**src/rtl/project_pwm_shadow_sequencer_pkg.sv**
```systemverilog
// Shared definitions for the PWM compare shadow sequencer.
// Holds the per-channel state encodings, the load-mode codes,
// the compare-index codes and the event qualification helper.
package project_pwm_shadow_sequencer_pkg;

    typedef enum logic [1:0] {
        ST_IDLE    = 2'b00,
        ST_PENDING = 2'b01,
        ST_ARMED   = 2'b10
    } st_e;

    localparam logic [1:0] LM_IMM    = 2'b00;
    localparam logic [1:0] LM_ZERO   = 2'b01;
    localparam logic [1:0] LM_PERIOD = 2'b10;
    localparam logic [1:0] LM_BOTH   = 2'b11;

    localparam logic [1:0] IDX_ACMPA = 2'd0;
    localparam logic [1:0] IDX_ACMPB = 2'd1;
    localparam logic [1:0] IDX_BCMPA = 2'd2;
    localparam logic [1:0] IDX_BCMPB = 2'd3;

    // An armed channel loads when its selected counter event fires.
    // Immediate mode while armed loads without waiting. Zero and period
    // together in LM_BOTH still yield a single load.
    function automatic logic evt_qualifies(input logic [1:0] mode,
                                           input logic       zero,
                                           input logic       period);
        return (mode == LM_IMM) ||
               ((mode == LM_ZERO)   && zero) ||
               ((mode == LM_PERIOD) && period) ||
               ((mode == LM_BOTH)   && (zero || period));
    endfunction

endpackage

```
**src/rtl/project_pwm_shadow_channel.sv**
```systemverilog
// One PWM channel's double buffer: four shadow compare registers written
// by the host, four active registers seen by the comparators, and the
// IDLE/PENDING/ARMED commit FSM with counter-event qualification.
// Active registers in o_cmp are ordered A.compa, A.compb, B.compa, B.compb
// from the LSB up.
module project_pwm_shadow_channel
    import project_pwm_shadow_sequencer_pkg::*;
#(
    parameter int WIDTH = 16
) (
    input  logic               i_clk,
    input  logic               i_reset,
    input  logic               i_wr_en,
    input  logic [1:0]         i_wr_idx,
    input  logic [WIDTH-1:0]   i_wr_data,
    input  logic               i_arm,
    input  logic               i_abort,
    input  logic [1:0]         i_mode,
    input  logic               i_zero_evt,
    input  logic               i_period_evt,
    output logic [4*WIDTH-1:0] o_cmp,
    output logic [1:0]         o_state,
    output logic               o_load_done
);

    st_e                   st_q, st_d;
    logic [3:0][WIDTH-1:0] shadow_q, shadow_d;
    logic [3:0][WIDTH-1:0] active_q, active_d;
    logic                  load_done_q, load_done_d;

    // Next state: the write lands in the shadow first, so a same-cycle
    // arm commits the freshly written value (loads copy shadow_d).
    always_comb begin
        st_d        = st_q;
        shadow_d    = shadow_q;
        active_d    = active_q;
        load_done_d = 1'b0;
        if (i_wr_en) begin
            shadow_d[i_wr_idx] = i_wr_data;
            if (st_q == ST_IDLE) st_d = ST_PENDING;
        end
        case (st_q)
            ST_IDLE, ST_PENDING: begin
                if (i_arm && (i_wr_en || (st_q == ST_PENDING))) begin
                    if (i_mode == LM_IMM) begin
                        active_d    = shadow_d;
                        st_d        = ST_IDLE;
                        load_done_d = 1'b1;
                    end else begin
                        st_d = ST_ARMED;
                    end
                end
            end
            ST_ARMED: begin
                if (i_abort) begin
                    st_d = ST_PENDING;
                end else if (evt_qualifies(i_mode, i_zero_evt, i_period_evt)) begin
                    active_d    = shadow_d;
                    st_d        = ST_IDLE;
                    load_done_d = 1'b1;
                end
            end
            default: st_d = ST_IDLE;
        endcase
    end

    // State, shadow and active registers; reset discards pending data.
    always_ff @(posedge i_clk or posedge i_reset) begin
        if (i_reset) begin
            st_q        <= ST_IDLE;
            shadow_q    <= '0;
            active_q    <= '0;
            load_done_q <= 1'b0;
        end else begin
            st_q        <= st_d;
            shadow_q    <= shadow_d;
            active_q    <= active_d;
            load_done_q <= load_done_d;
        end
    end

    assign o_cmp       = active_q;
    assign o_state     = st_q;
    assign o_load_done = load_done_q;

endmodule

```
**src/rtl/project_pwm_shadow_sequencer.sv**
```systemverilog
// PWM compare shadow sequencer top: decodes host shadow writes, stalls
// writes to armed channels, flags writes to nonexistent channels, and
// fans arm/mode/events out to one shadow channel per PWM channel.
// Optional macro SHADOW_SYNC_COMMIT_EN: i_arm[0] arms every pending
// channel and all channels commit on channel 0's mode and events.
module project_pwm_shadow_sequencer
    import project_pwm_shadow_sequencer_pkg::*;
#(
    parameter int NUM_CH = 3,
    parameter int WIDTH  = 16
) (
    input  logic                      i_clk,
    input  logic                      i_reset,
    input  logic                      i_wr_valid,
    output logic                      o_wr_ready,
    input  logic [1:0]                i_wr_ch,
    input  logic [1:0]                i_wr_idx,
    input  logic [WIDTH-1:0]          i_wr_data,
    input  logic [NUM_CH-1:0]         i_arm,
    input  logic [NUM_CH-1:0]         i_abort,
    input  logic [2*NUM_CH-1:0]       i_load_mode,
    input  logic [NUM_CH-1:0]         i_zero_evt,
    input  logic [NUM_CH-1:0]         i_period_evt,
    output logic [4*WIDTH*NUM_CH-1:0] o_cmp,
    output logic [2*NUM_CH-1:0]       o_state,
    output logic [NUM_CH-1:0]         o_load_done,
    output logic                      o_err
);

    logic [NUM_CH-1:0][1:0] ch_state;
    logic                   ch_ok;
    logic                   wr_acc;
    logic                   err_q, err_d;

    assign ch_ok = (32'(i_wr_ch) < 32'(NUM_CH));

    // Stall only when the addressed channel is waiting on its commit event.
    always_comb begin
        o_wr_ready = 1'b1;
        for (int c = 0; c < NUM_CH; c++) begin
            if ((i_wr_ch == 2'(c)) && (ch_state[c] == ST_ARMED)) o_wr_ready = 1'b0;
        end
    end

    assign wr_acc = i_wr_valid && o_wr_ready;

    // Out-of-range writes are accepted and dropped, with a one-cycle error.
    always_comb begin
        err_d = wr_acc && !ch_ok;
    end

    // Error pulse register.
    always_ff @(posedge i_clk or posedge i_reset) begin
        if (i_reset) err_q <= 1'b0;
        else         err_q <= err_d;
    end

    assign o_err   = err_q;
    assign o_state = ch_state;

    for (genvar c = 0; c < NUM_CH; c++) begin : g_ch
        logic       wr_en, arm_c, zero_c, period_c;
        logic [1:0] mode_c;

        assign wr_en = wr_acc && ch_ok && (i_wr_ch == 2'(c));
`ifdef SHADOW_SYNC_COMMIT_EN
        assign arm_c    = i_arm[c] || i_arm[0];
        assign mode_c   = i_load_mode[1:0];
        assign zero_c   = i_zero_evt[0];
        assign period_c = i_period_evt[0];
`else
        assign arm_c    = i_arm[c];
        assign mode_c   = i_load_mode[2*c +: 2];
        assign zero_c   = i_zero_evt[c];
        assign period_c = i_period_evt[c];
`endif

        project_pwm_shadow_channel #(.WIDTH(WIDTH)) u_ch (
            .i_clk        (i_clk),
            .i_reset      (i_reset),
            .i_wr_en      (wr_en),
            .i_wr_idx     (i_wr_idx),
            .i_wr_data    (i_wr_data),
            .i_arm        (arm_c),
            .i_abort      (i_abort[c]),
            .i_mode       (mode_c),
            .i_zero_evt   (zero_c),
            .i_period_evt (period_c),
            .o_cmp        (o_cmp[c*4*WIDTH +: 4*WIDTH]),
            .o_state      (ch_state[c]),
            .o_load_done  (o_load_done[c])
        );
    end

endmodule

```
**config.mk**
```make
export PLATFORM = asap7
export DESIGN_NAME = project_pwm_shadow_sequencer
export DESIGN_NICKNAME = d
export VERILOG_FILES = /design/src/rtl/project_pwm_shadow_sequencer_pkg.sv /design/src/rtl/project_pwm_shadow_channel.sv /design/src/rtl/project_pwm_shadow_sequencer.sv
export SDC_FILE = /design/constraint.sdc
export NUM_CORES = 1
export LEC_CHECK = 0
export BUFFER_PORTS_ARGS = -buffer_cell BUFx2_ASAP7_75t_R
export CAP_MARGIN = 10
export CORE_MARGIN = 1.2
export CORE_UTILIZATION = 60
export CORNER = WC
export CTS_BUF_LIST = BUFx4_ASAP7_75t_R BUFx8_ASAP7_75t_R BUFx16f_ASAP7_75t_R
export DETAILED_ROUTE_END_ITERATION = 8
export PLACE_DENSITY = 0.95
export SETUP_SLACK_MARGIN = 5.0
export SYNTH_ARGS = -nofsm -noshare
export SYNTH_HDL_FRONTEND = slang
export SYNTH_HIERARCHICAL = 1
export SYNTH_MINIMUM_KEEP_SIZE = 0
export SYNTH_SLANG_ARGS = --single-unit
```
**constraint.sdc**
```tcl
# times in ps, capacitances in fF
create_clock -name i_clk -period 1606 [get_ports i_clk]
set_input_delay 0 -clock i_clk [delete_from_list [all_inputs] [get_ports i_clk]]
set_output_delay 0 -clock i_clk [all_outputs]
set_load 10 [all_outputs]
```
==> metrics, run 1 <==
Yosys warning count=35; final net count=2475; Largest stage delay, worst path=about 170 ps; post-route minimum period=728 ps; Cell Chain, Critical Path=INVx2 -> INVx1 -> OA21x2 -> OA211x2 -> AOI22x1 -> BUFx2 -> OA21x2; Final setup viols=0; post-synth top area share=55.3%; worst r2r dst=g_ch[0].u_ch/o_cmp[62]; final antenna-violating net count=0; Hold Crit Start=i_arm[1]; Via Count=between 20000 and 25000; area of the mapped netlist=roughly 270 um^2; Compound-Gate Fraction of Synth Area=25.4%; startpoint types=flip-flop; drt pass-1 iters=7; clk buf depth=3; io pins=~240; MaxCap Viol Count=0; most frequent cells in the layout=DFFASRHQNx1 (394), TIEHIx1 (394), BUFx2 (387); Ant. Diodes=0; Syn Inst Count=1759; final core utilization=71.9%; Critical path buffers and inverters=3; I/O Buffers=between 200 and 250; dpl cell area=between 200 and 300 um^2; Vias/cell=8.14; CTS Buf Count=47; largest net degree at the start of global routing=89; Peak Freq=roughly 1400 MHz; Min-Delay Endpoint=g_ch[1].u_ch/o_state[0]; PwrDens=~3500 nW/um^2; CP Class=flip-flop to flip-flop; Die Span Y=23.6 um; dpl cells=2409; final period utilization=45.3%; Required @ worst endpoint=roughly 1700 ps; grt total ovfl=0; Adder-Cell Fraction of Synth Area=0%; Simple-Gate Fraction of Synth Area=under 10%; Initial Util=roughly three fifths; synth unique cells=26; CTS sink cnt=394; FP Rows=78; total die area=around 560 um^2; most frequent CP cell=OA21x2; synthesis-stage register bit count=394; area grow syn2layout=18.8%; initial drt markers=1030; R2R depth=7; first-pass GRT wire length=10800 um; Slew Limit Fails=0; non-filler instance count after layout=around 2600; core footprint=between 400 and 500 um^2; status=complete, no violations; Die X=23.6 um; Residual DRC=0; largest area contributor in the netlist=DFFASRHQNx1; ratio of cells with drive above 1 in the final layout=34.2%; routed wire length=7220 um; worst r2r src=g_ch[0].u_ch/o_state[1]; H-tree depth=2; main combinational cell family by area after synthesis=compound AO/OA/AOI/OAI gates; reg2reg setup slack=878 ps; P_leak=around 2700 nW; RSZ-0062 raised after global routing=no; XOR/XNOR Fraction of Synth Area=0%; Final Cell Area=between 300 and 400 um^2; # resized after CTS=0; wire length per cell=roughly 2.7 um; latest clock arrival within the worst-skew pair=154 ps; top post-synthesis cells by area=DFFASRHQNx1 (55%), OA21x2 (12%), AO221x1 (10%); Worst Path Arrival=~850 ps; Max FO, Critical Path=44; hpwl dp=between 4000 and 5000 um; Layout Skew=about 11 ps; Worst path top cell family by delay=compound AO/OA/AOI/OAI gates; Worst Setup SP=g_ch[0].u_ch/o_state[1]; All-Layer GR Usage=~15%; actual slew at the worst max-slew pin=295 ps; WHS=12.8 ps; GPL Wtd Cong=0.565; Setup crit end kind=flip-flop; Synth Area per Inst=0.153 um^2; sequential-to-total area share from yosys stat=55.3%; clock-pin slew on the worst setup and hold paths=24 ps; critical path's slowest cell=BUFx2; CTS tree=built; worst vdd ir=2670 uV; Setup TNS=0 ps; HP Class=primary input to flip-flop; Slew HR=7.71%; root buf cell=BUFx4; Hold Crit Depth=8; Fin. Hold Viols=0; vias in the first global route=~19000
-- sequential cells by signal, indices dropped and copies added, names as in the netlist --
name	flops
o_err	1
g_ch.u_ch/o_cmp	192
g_ch.u_ch/o_state	6
g_ch.u_ch/shadow_q	192
g_ch.u_ch/o_load_done	3
-- report_power, final --
part	total [mW]	internal (mW)	leakage [nW]	switching [mW]
Sequential	0.380	0.351	1010	0.0280
Combinational	0.563	0.189	1450	0.373
Clock	0.194	0.114	232	0.0797
Total	1.14	0.654	2700	0.481
-- worst max path at each step --
stage,to,slack [ps],cells after the start
finish,g_ch[0].u_ch/o_cmp[62],878,7
global route,g_ch[0].u_ch/o_cmp[62],863,7
CTS,g_ch[0].u_ch/o_cmp[55],910,7
detailed placement,g_ch[0].u_ch/o_cmp[36],917,7
global placement,g_ch[0].u_ch/o_cmp[55],926,7
floorplan,g_ch[0].u_ch/o_cmp[0],983,1
-- cells in the mapped netlist (all sizes together) --
| master | instances |
|---|---|
| BUF | 160 |
| AO221 | 189 |
| DFFASRHQN | 394 |
| AO32 | 6 |
| OA211 | 3 |
| AND2 | 6 |
| AOI22 | 3 |
| OR3 | 84 |
| AND4 | 16 |
| OA21 | 323 |
| AOI221 | 3 |
| NAND2 | 5 |
| INV | 375 |
| AO21 | 67 |
| NOR3 | 2 |
| TIEHI | 4 |
| OR4 | 51 |
| AND3 | 12 |
| NOR2 | 56 |
-- per-stage QoR --
stage | power [mW] | setup WS [ps]
finish | 1.14 | 878
global route | 1.16 | 863
CTS | 1.13 | 910
detailed placement | 0.935 | 917
global placement | 0.926 | 926
floorplan | 0.835 | 983
-- final cells by class --
type | count | area [um^2]
well taps | 156 | 4.55
clock inverters | 7 | 0.452
repair buffers | 396 | 29.2
clock buffers | 79 | 12.3
multi-input cells | 826 | 90.9
fillers | 1758 | 125
flip-flops and latches | 394 | 149
tie cells | 394 | 17.2
inverters | 375 | 16.7
-- worst reg2reg max path, stage by stage (launching register included) --
cell and delay, ps:
DFFASRHQNx1 109, INVx2 30, INVx1 21, OA21x2 59, OA211x2 100, AOI22x1 120
BUFx2 166, OA21x2 89
-- what timing repair did --
item,CTS,global route
hold buffers,131,1
endpoints found under the hold margin,518,1
setup buffers,0,0
-- layer usage --
metal | vias up | wire length, um | GRT usage, % | part of all wire (%)
M7 | - | 0 | 0 | 0
M6 | 0 | 19 | 0 | 0.26
M5 | 16 | 341 | 4.05 | 4.7
M4 | 378 | 1560 | 5.12 | 22
M3 | 3023 | 3540 | 31.1 | 49
M2 | 11000 | 1760 | 34.5 | 24
M1 | 6957 | - | - | -
-- kinds of logic (layout without fill, tap and decap cells) --
| kind of cell | after synthesis | after routing |
|---|---|---|
| and+or+nand+nor | 232 | 232 |
| DFF | 394 | 394 |
| buffers and inverters | 535 | 857 |
| other | 4 | 394 |
| AOI/OAI and AO/OA | 594 | 594 |
Power figures use the tool's default switching activity.
==> run 2: changes to the inputs <==
--- a/config.mk
+++ b/config.mk
@@ -8,11 +8,11 @@
 export BUFFER_PORTS_ARGS = -buffer_cell BUFx2_ASAP7_75t_R
 export CAP_MARGIN = 10
 export CORE_MARGIN = 1.2
-export CORE_UTILIZATION = 60
+export CORE_UTILIZATION = 53
 export CORNER = WC
 export CTS_BUF_LIST = BUFx4_ASAP7_75t_R BUFx8_ASAP7_75t_R BUFx16f_ASAP7_75t_R
 export DETAILED_ROUTE_END_ITERATION = 8
-export PLACE_DENSITY = 0.95
+export PLACE_DENSITY = 0.9
 export SETUP_SLACK_MARGIN = 5.0
 export SYNTH_ARGS = -nofsm -noshare
 export SYNTH_HDL_FRONTEND = slang
==> constraint.sdc (replaced) <==
# times in ps, capacitances in fF
create_clock -name i_clk -period 630 [get_ports i_clk]
set_input_delay 0 -clock i_clk [delete_from_list [all_inputs] [get_ports i_clk]]
set_output_delay 0 -clock i_clk [all_outputs]
set_load 10 [all_outputs]
==> metrics, run 2 (synthesis gave the netlist of run 1 again) <==
drt pass-1 iters=7; area grow syn2layout=16.6%; routed wire length=approximately 7000 um; Total Power=2.80 mW; post-route minimum period=571 ps; Final setup viols=0; PwrDens=approximately 8900 nW/um^2; clk buf depth=3; Peak Freq=roughly 1800 MHz; first-pass GRT wire length=10300 um; R2R depth=7; MaxCap Viol Count=0; io pins=244; critical path's slowest cell=BUFx3; most frequent CP cell=OA21x2; Worst Path Arrival=666 ps; Post-CTS Repair Setup Buffers=0; root buf cell=BUFx8; CTS sink cnt=394; HP Class=primary input to flip-flop; grt total ovfl=0; vias in the first global route=about 18000; final net count=2417; Setup crit end kind=flip-flop; Final Cell Area=315 um^2; All-Layer GR Usage=roughly an eighth; GPL Wtd Cong=0.564; Max FO, Critical Path=64; CP Class=flip-flop to flip-flop; Slew Limit Fails=0; final antenna-violating net count=0; ratio of cells with drive above 1 in the final layout=32.0%; non-filler instance count after layout=2556; layout filler cell count=2202; Ant. Diodes=0; Residual DRC=0; status=complete, no violations; Required @ worst endpoint=725 ps; Hold Crit Depth=4; Min-Delay Endpoint=g_ch[2].u_ch/shadow_q[18]; worst r2r dst=g_ch[2].u_ch/o_cmp[60]; Die X=25.0 um; Cell Chain, Critical Path=INVx2 -> INVx1 -> OA21x2 -> OA211x2 -> BUFx3 -> AO221x1 -> OA21x2; worst vdd ir=5150 uV; RSZ-0062 raised after global routing=no; I/O Buffers=243; largest net degree at the start of global routing=just under 70; Worst path top cell family by delay=compound AO/OA/AOI/OAI gates; CTS tree=built; initial drt markers=947; total die area=623 um^2; Initial Util=53.5%; FP Rows=83; final period utilization=90.7%; Critical path buffers and inverters=3; H-tree depth=1; Via Count=20500; Vias/cell=8.02; dpl cell area=between 200 and 300 um^2; actual slew at the worst max-slew pin=approximately 280 ps; clock-pin slew on the worst setup and hold paths=about 24 ps; wire length per cell=2.74 um; Largest stage delay, worst path=101 ps; latest clock arrival within the worst-skew pair=133 ps; Hold Crit Start=i_wr_data[2]; hpwl dp=4220 um; Slew HR=~14%; most frequent cells in the layout=DFFASRHQNx1 (394), TIEHIx1 (394), INVx1 (358); dpl cells=~2400; Fin. Hold Viols=0; core footprint=around 500 um^2; Setup TNS=0 ps; startpoint types=flip-flop; Layout Skew=12.0 ps; CTS Buf Count=22; reg2reg setup slack=59 ps; P_leak=2630 nW; worst r2r src=g_ch[2].u_ch/o_state[1]; Die Span Y=25.0 um
==> run 2: changes by cell type in the layout (fill, tap and decap cells not counted), moves of 3 or more <==
cell,previous run,this run
BUFx4,22,2
INVx2,19,16
BUFx16f,0,20
BUFx3,3,12
BUFx8,58,9
BUFx2,387,345
==> run 2: where the power goes <==
| part | internal (mW) | switching, mW |
|---|---|---|
| combinational | 0.477 | 0.941 |
| sequential | 0.895 | 0.0691 |
| clock | 0.215 | 0.199 |
| total | 1.59 | 1.21 |
==> run 2: how the worst max path moves through the flow <==
stage,from,endpoint,slack (ps),cells after the start
after global placement,g_ch[1].u_ch/o_state[1],g_ch[1].u_ch/o_cmp[43],86,7
final,g_ch[2].u_ch/o_state[1],g_ch[2].u_ch/o_cmp[60],59,7
after detailed placement,g_ch[1].u_ch/o_state[1],g_ch[1].u_ch/o_cmp[6],78,7
after global routing,g_ch[1].u_ch/o_state[1],g_ch[1].u_ch/o_cmp[6],48,7
after CTS,g_ch[1].u_ch/o_state[1],g_ch[1].u_ch/o_cmp[2],74,7
after floorplan,i_reset,g_ch[0].u_ch/o_cmp[0],7,1
==> run 2: final cells by class <==
class | instances | area, um^2 | area share, %
tie cells | 394 | 17.2 | 5.47
well taps | 166 | 4.84 | 1.54
clock inverters | 8 | 0.875 | 0.278
repair buffers | 363 | 26.9 | 8.54
multi-input cells | 826 | 90.9 | 28.9
clock buffers | 30 | 8.09 | 2.57
flip-flops and latches | 394 | 149 | 47.4
inverters | 375 | 16.7 | 5.32
==> run 2: per-layer routing <==
metal | share of wire [%] | track usage, % | wire length (um) | vias up
M2 | 26 | 30.3 | 1830 | 10700
M1 | - | - | - | 6818
M4 | 21 | 4.51 | 1490 | 280
M6 | 0 | 0 | 0 | 0
M3 | 49 | 26.9 | 3420 | 2673
M7 | 0 | 0 | 0 | -
M5 | 3.9 | 2.69 | 271 | 2
==> run 2: per-stage QoR <==
stage                     util (%)  setup slack (ps)  hold WS [ps]
final                         62.4              58.9          3.52
after global routing          62.4              47.7         0.425
after global placement        59.4              86.3          32.8
after detailed placement      59.4              77.8          32.4
after floorplan                  -              7.21         -22.1
after CTS                     62.4              74.1         0.624
==> run 2: worst register-to-register path, stage by stage (launching register included) <==
cell,delay [ps]
DFFASRHQNx1,99
INVx2,24
INVx1,19
OA21x2,66
OA211x2,61
BUFx3,101
AO221x1,130
OA21x2,34
==> run 2: what timing repair did <==
action                    4_1_cts  5_1_grt
gates resized for setup         0        0
hold buffers                   83        1
hold endpoints to repair      425        1
==> run 3: changes to the inputs <==
--- a/config.mk
+++ b/config.mk
@@ -10,7 +10,7 @@
 export CORE_MARGIN = 1.2
 export CORE_UTILIZATION = 53
 export CORNER = WC
-export CTS_BUF_LIST = BUFx4_ASAP7_75t_R BUFx8_ASAP7_75t_R BUFx16f_ASAP7_75t_R
+export CTS_BUF_LIST = BUFx16f_ASAP7_75t_R
 export DETAILED_ROUTE_END_ITERATION = 8
 export PLACE_DENSITY = 0.9
 export SETUP_SLACK_MARGIN = 5.0
==> metrics, run 3 (synthesis gave the netlist of run 1 again) <==
worst r2r src=g_ch[2].u_ch/o_state[1]; Vias/cell=8.06; total die area=623 um^2; HP Class=primary input to flip-flop; CP Class=flip-flop to flip-flop; hpwl dp=around 4200 um; DR WL M4=1390 um; clock-pin slew on the worst setup and hold paths=22 ps; Slew HR=15.3%; core footprint=505 um^2; Slew Limit Fails=0; Largest stage delay, worst path=100 ps; Total Power=2.78 mW; CP endpoint=g_ch[2].u_ch/o_cmp[32]; M2 WL=1790 um; Seq pwr share=34.7%; root buf cell=BUFx16f; FP Rows=83; Worst Path Arrival=639 ps; routed wire length=6650 um; Clock power frac=14.5%; H-tree depth=1; Sw Share=43.4%; non-filler instance count after layout=about 2500; Die Span Y=25.0 um; Comb pwr share=around half; critical path's slowest cell=BUFx3; routed length on M3=3250 um; WHS=7.35 ps; initial drt markers=879; final net count=2378; most frequent CP cell=OA21x2; Pint=1.57 mW; latest clock arrival within the worst-skew pair=108 ps; Final setup viols=0; grt total ovfl=0; Layout Skew=~9.4 ps; io pins=244; status=complete, no violations; CTS Buf Count=22; Initial Util=53.5%; Peak Freq=1760 MHz; final antenna-violating net count=0; Fin. Hold Viols=0; final period utilization=around 90%; ratio of cells with drive above 1 in the final layout=30.8%; Residual DRC=0; GPL Wtd Cong=0.564; P_leak=2590 nW; All-Layer GR Usage=12.4%; Ant. Diodes=0; R2R depth=7; CTS sink cnt=394; vias in the first global route=approximately 18000; first-pass GRT wire length=about 9900 um; most frequent cells in the layout=DFFASRHQNx1 (394), TIEHIx1 (394), INVx1 (359); reg2reg setup slack=62 ps; area grow syn2layout=15.5%; Setup crit end kind=flip-flop; P_sw=1.21 mW; Die X=25.0 um; actual slew at the worst max-slew pin=around 270 ps; Setup TNS=0 ps; PwrDens=~8900 nW/um^2; post-route minimum period=568 ps; dpl cells=2434; RSZ-0062 raised after global routing=no; drt pass-1 iters=6; Via Count=20300; startpoint types=flip-flop; I/O Buffers=243; Cell Chain, Critical Path=INVx2 -> INVx1 -> OA21x2 -> OA211x2 -> BUFx3 -> AO221x1 -> OA21x2; MaxCap Viol Count=0; CTS tree=built; Worst Setup SP=g_ch[2].u_ch/o_state[1]; worst r2r dst=g_ch[2].u_ch/o_cmp[32]; largest net degree at the start of global routing=68; Max FO, Critical Path=64; final core utilization=61.8%; clk buf depth=3; Required @ worst endpoint=701 ps; wire length per cell=2.64 um; worst vdd ir=5120 uV
[run 3: what timing repair did]
| item | in CTS | in global routing |
|---|---|---|
| setup buffers | 0 | 0 |
| gates resized for setup | 0 | 0 |
| endpoints found under the hold margin | 242 | 0 |
| hold buffers | 45 | 0 |
[run 3: how the worst min path moves through the flow]
stage                       start                   endpoint  slack (ps)  cells after the start
global route         i_wr_data[4]  g_ch[0].u_ch/shadow_q[52]           4                      3
floorplan                 i_reset                      o_err         -22                      1
finish                   i_arm[0]    g_ch[0].u_ch/o_state[0]           7                      6
global placement          i_reset                      o_err          33                      2
CTS                 i_wr_data[15]  g_ch[0].u_ch/shadow_q[63]         0.7                      3
detailed placement        i_reset                      o_err          32                      2
[run 3: power groups by stage]
stage	combinational (mW)	clock (mW)	sequential, mW
floorplan	1.15	0	0.973
global placement	1.39	0	0.974
detailed placement	1.40	0	0.978
CTS	1.41	0.402	0.966
global route	1.46	0.419	0.975
finish	1.41	0.404	0.965
[run 3: stage by stage]
| stage | instance area (um^2) | setup WS (ps) |
|---|---|---|
| floorplan | 287 | 7.21 |
| CTS | 312 | 73.9 |
| global route | 312 | 46.4 |
| detailed placement | 300 | 77.8 |
| finish | 312 | 62.5 |
| global placement | 300 | 86.3 |
[run 3: worst max-delay path, delay by kind of cell (launching register included)]
kind / cells / cell delay (ps)
DFF: 1 / 99
AOI/OAI and AO/OA: 4 / 251
buffers and inverters: 3 / 143
[run 3: layout make-up]
type,instances,area (um^2)
Clock buffer,23,7.38
Clock inverter,15,1.27
Fill cell,2225,193
Inverter,375,16.7
Multi-Input combinational cell,826,90.9
Sequential cell,394,149
Tap cell,166,4.84
Tie cell,394,17.2
Timing Repair Buffer,324,24.0
[run 3: metal layers]
layer / global-route usage, % / up-vias / part of all wire (%)
M7: 0 / - / 0
M6: 0 / 0 / 0
M5: 2.21 / 0 / 3.3
M4: 3.89 / 259 / 21
M3: 25.6 / 2573 / 49
M2: 29.3 / 10700 / 27
M1: - / 6740 / -
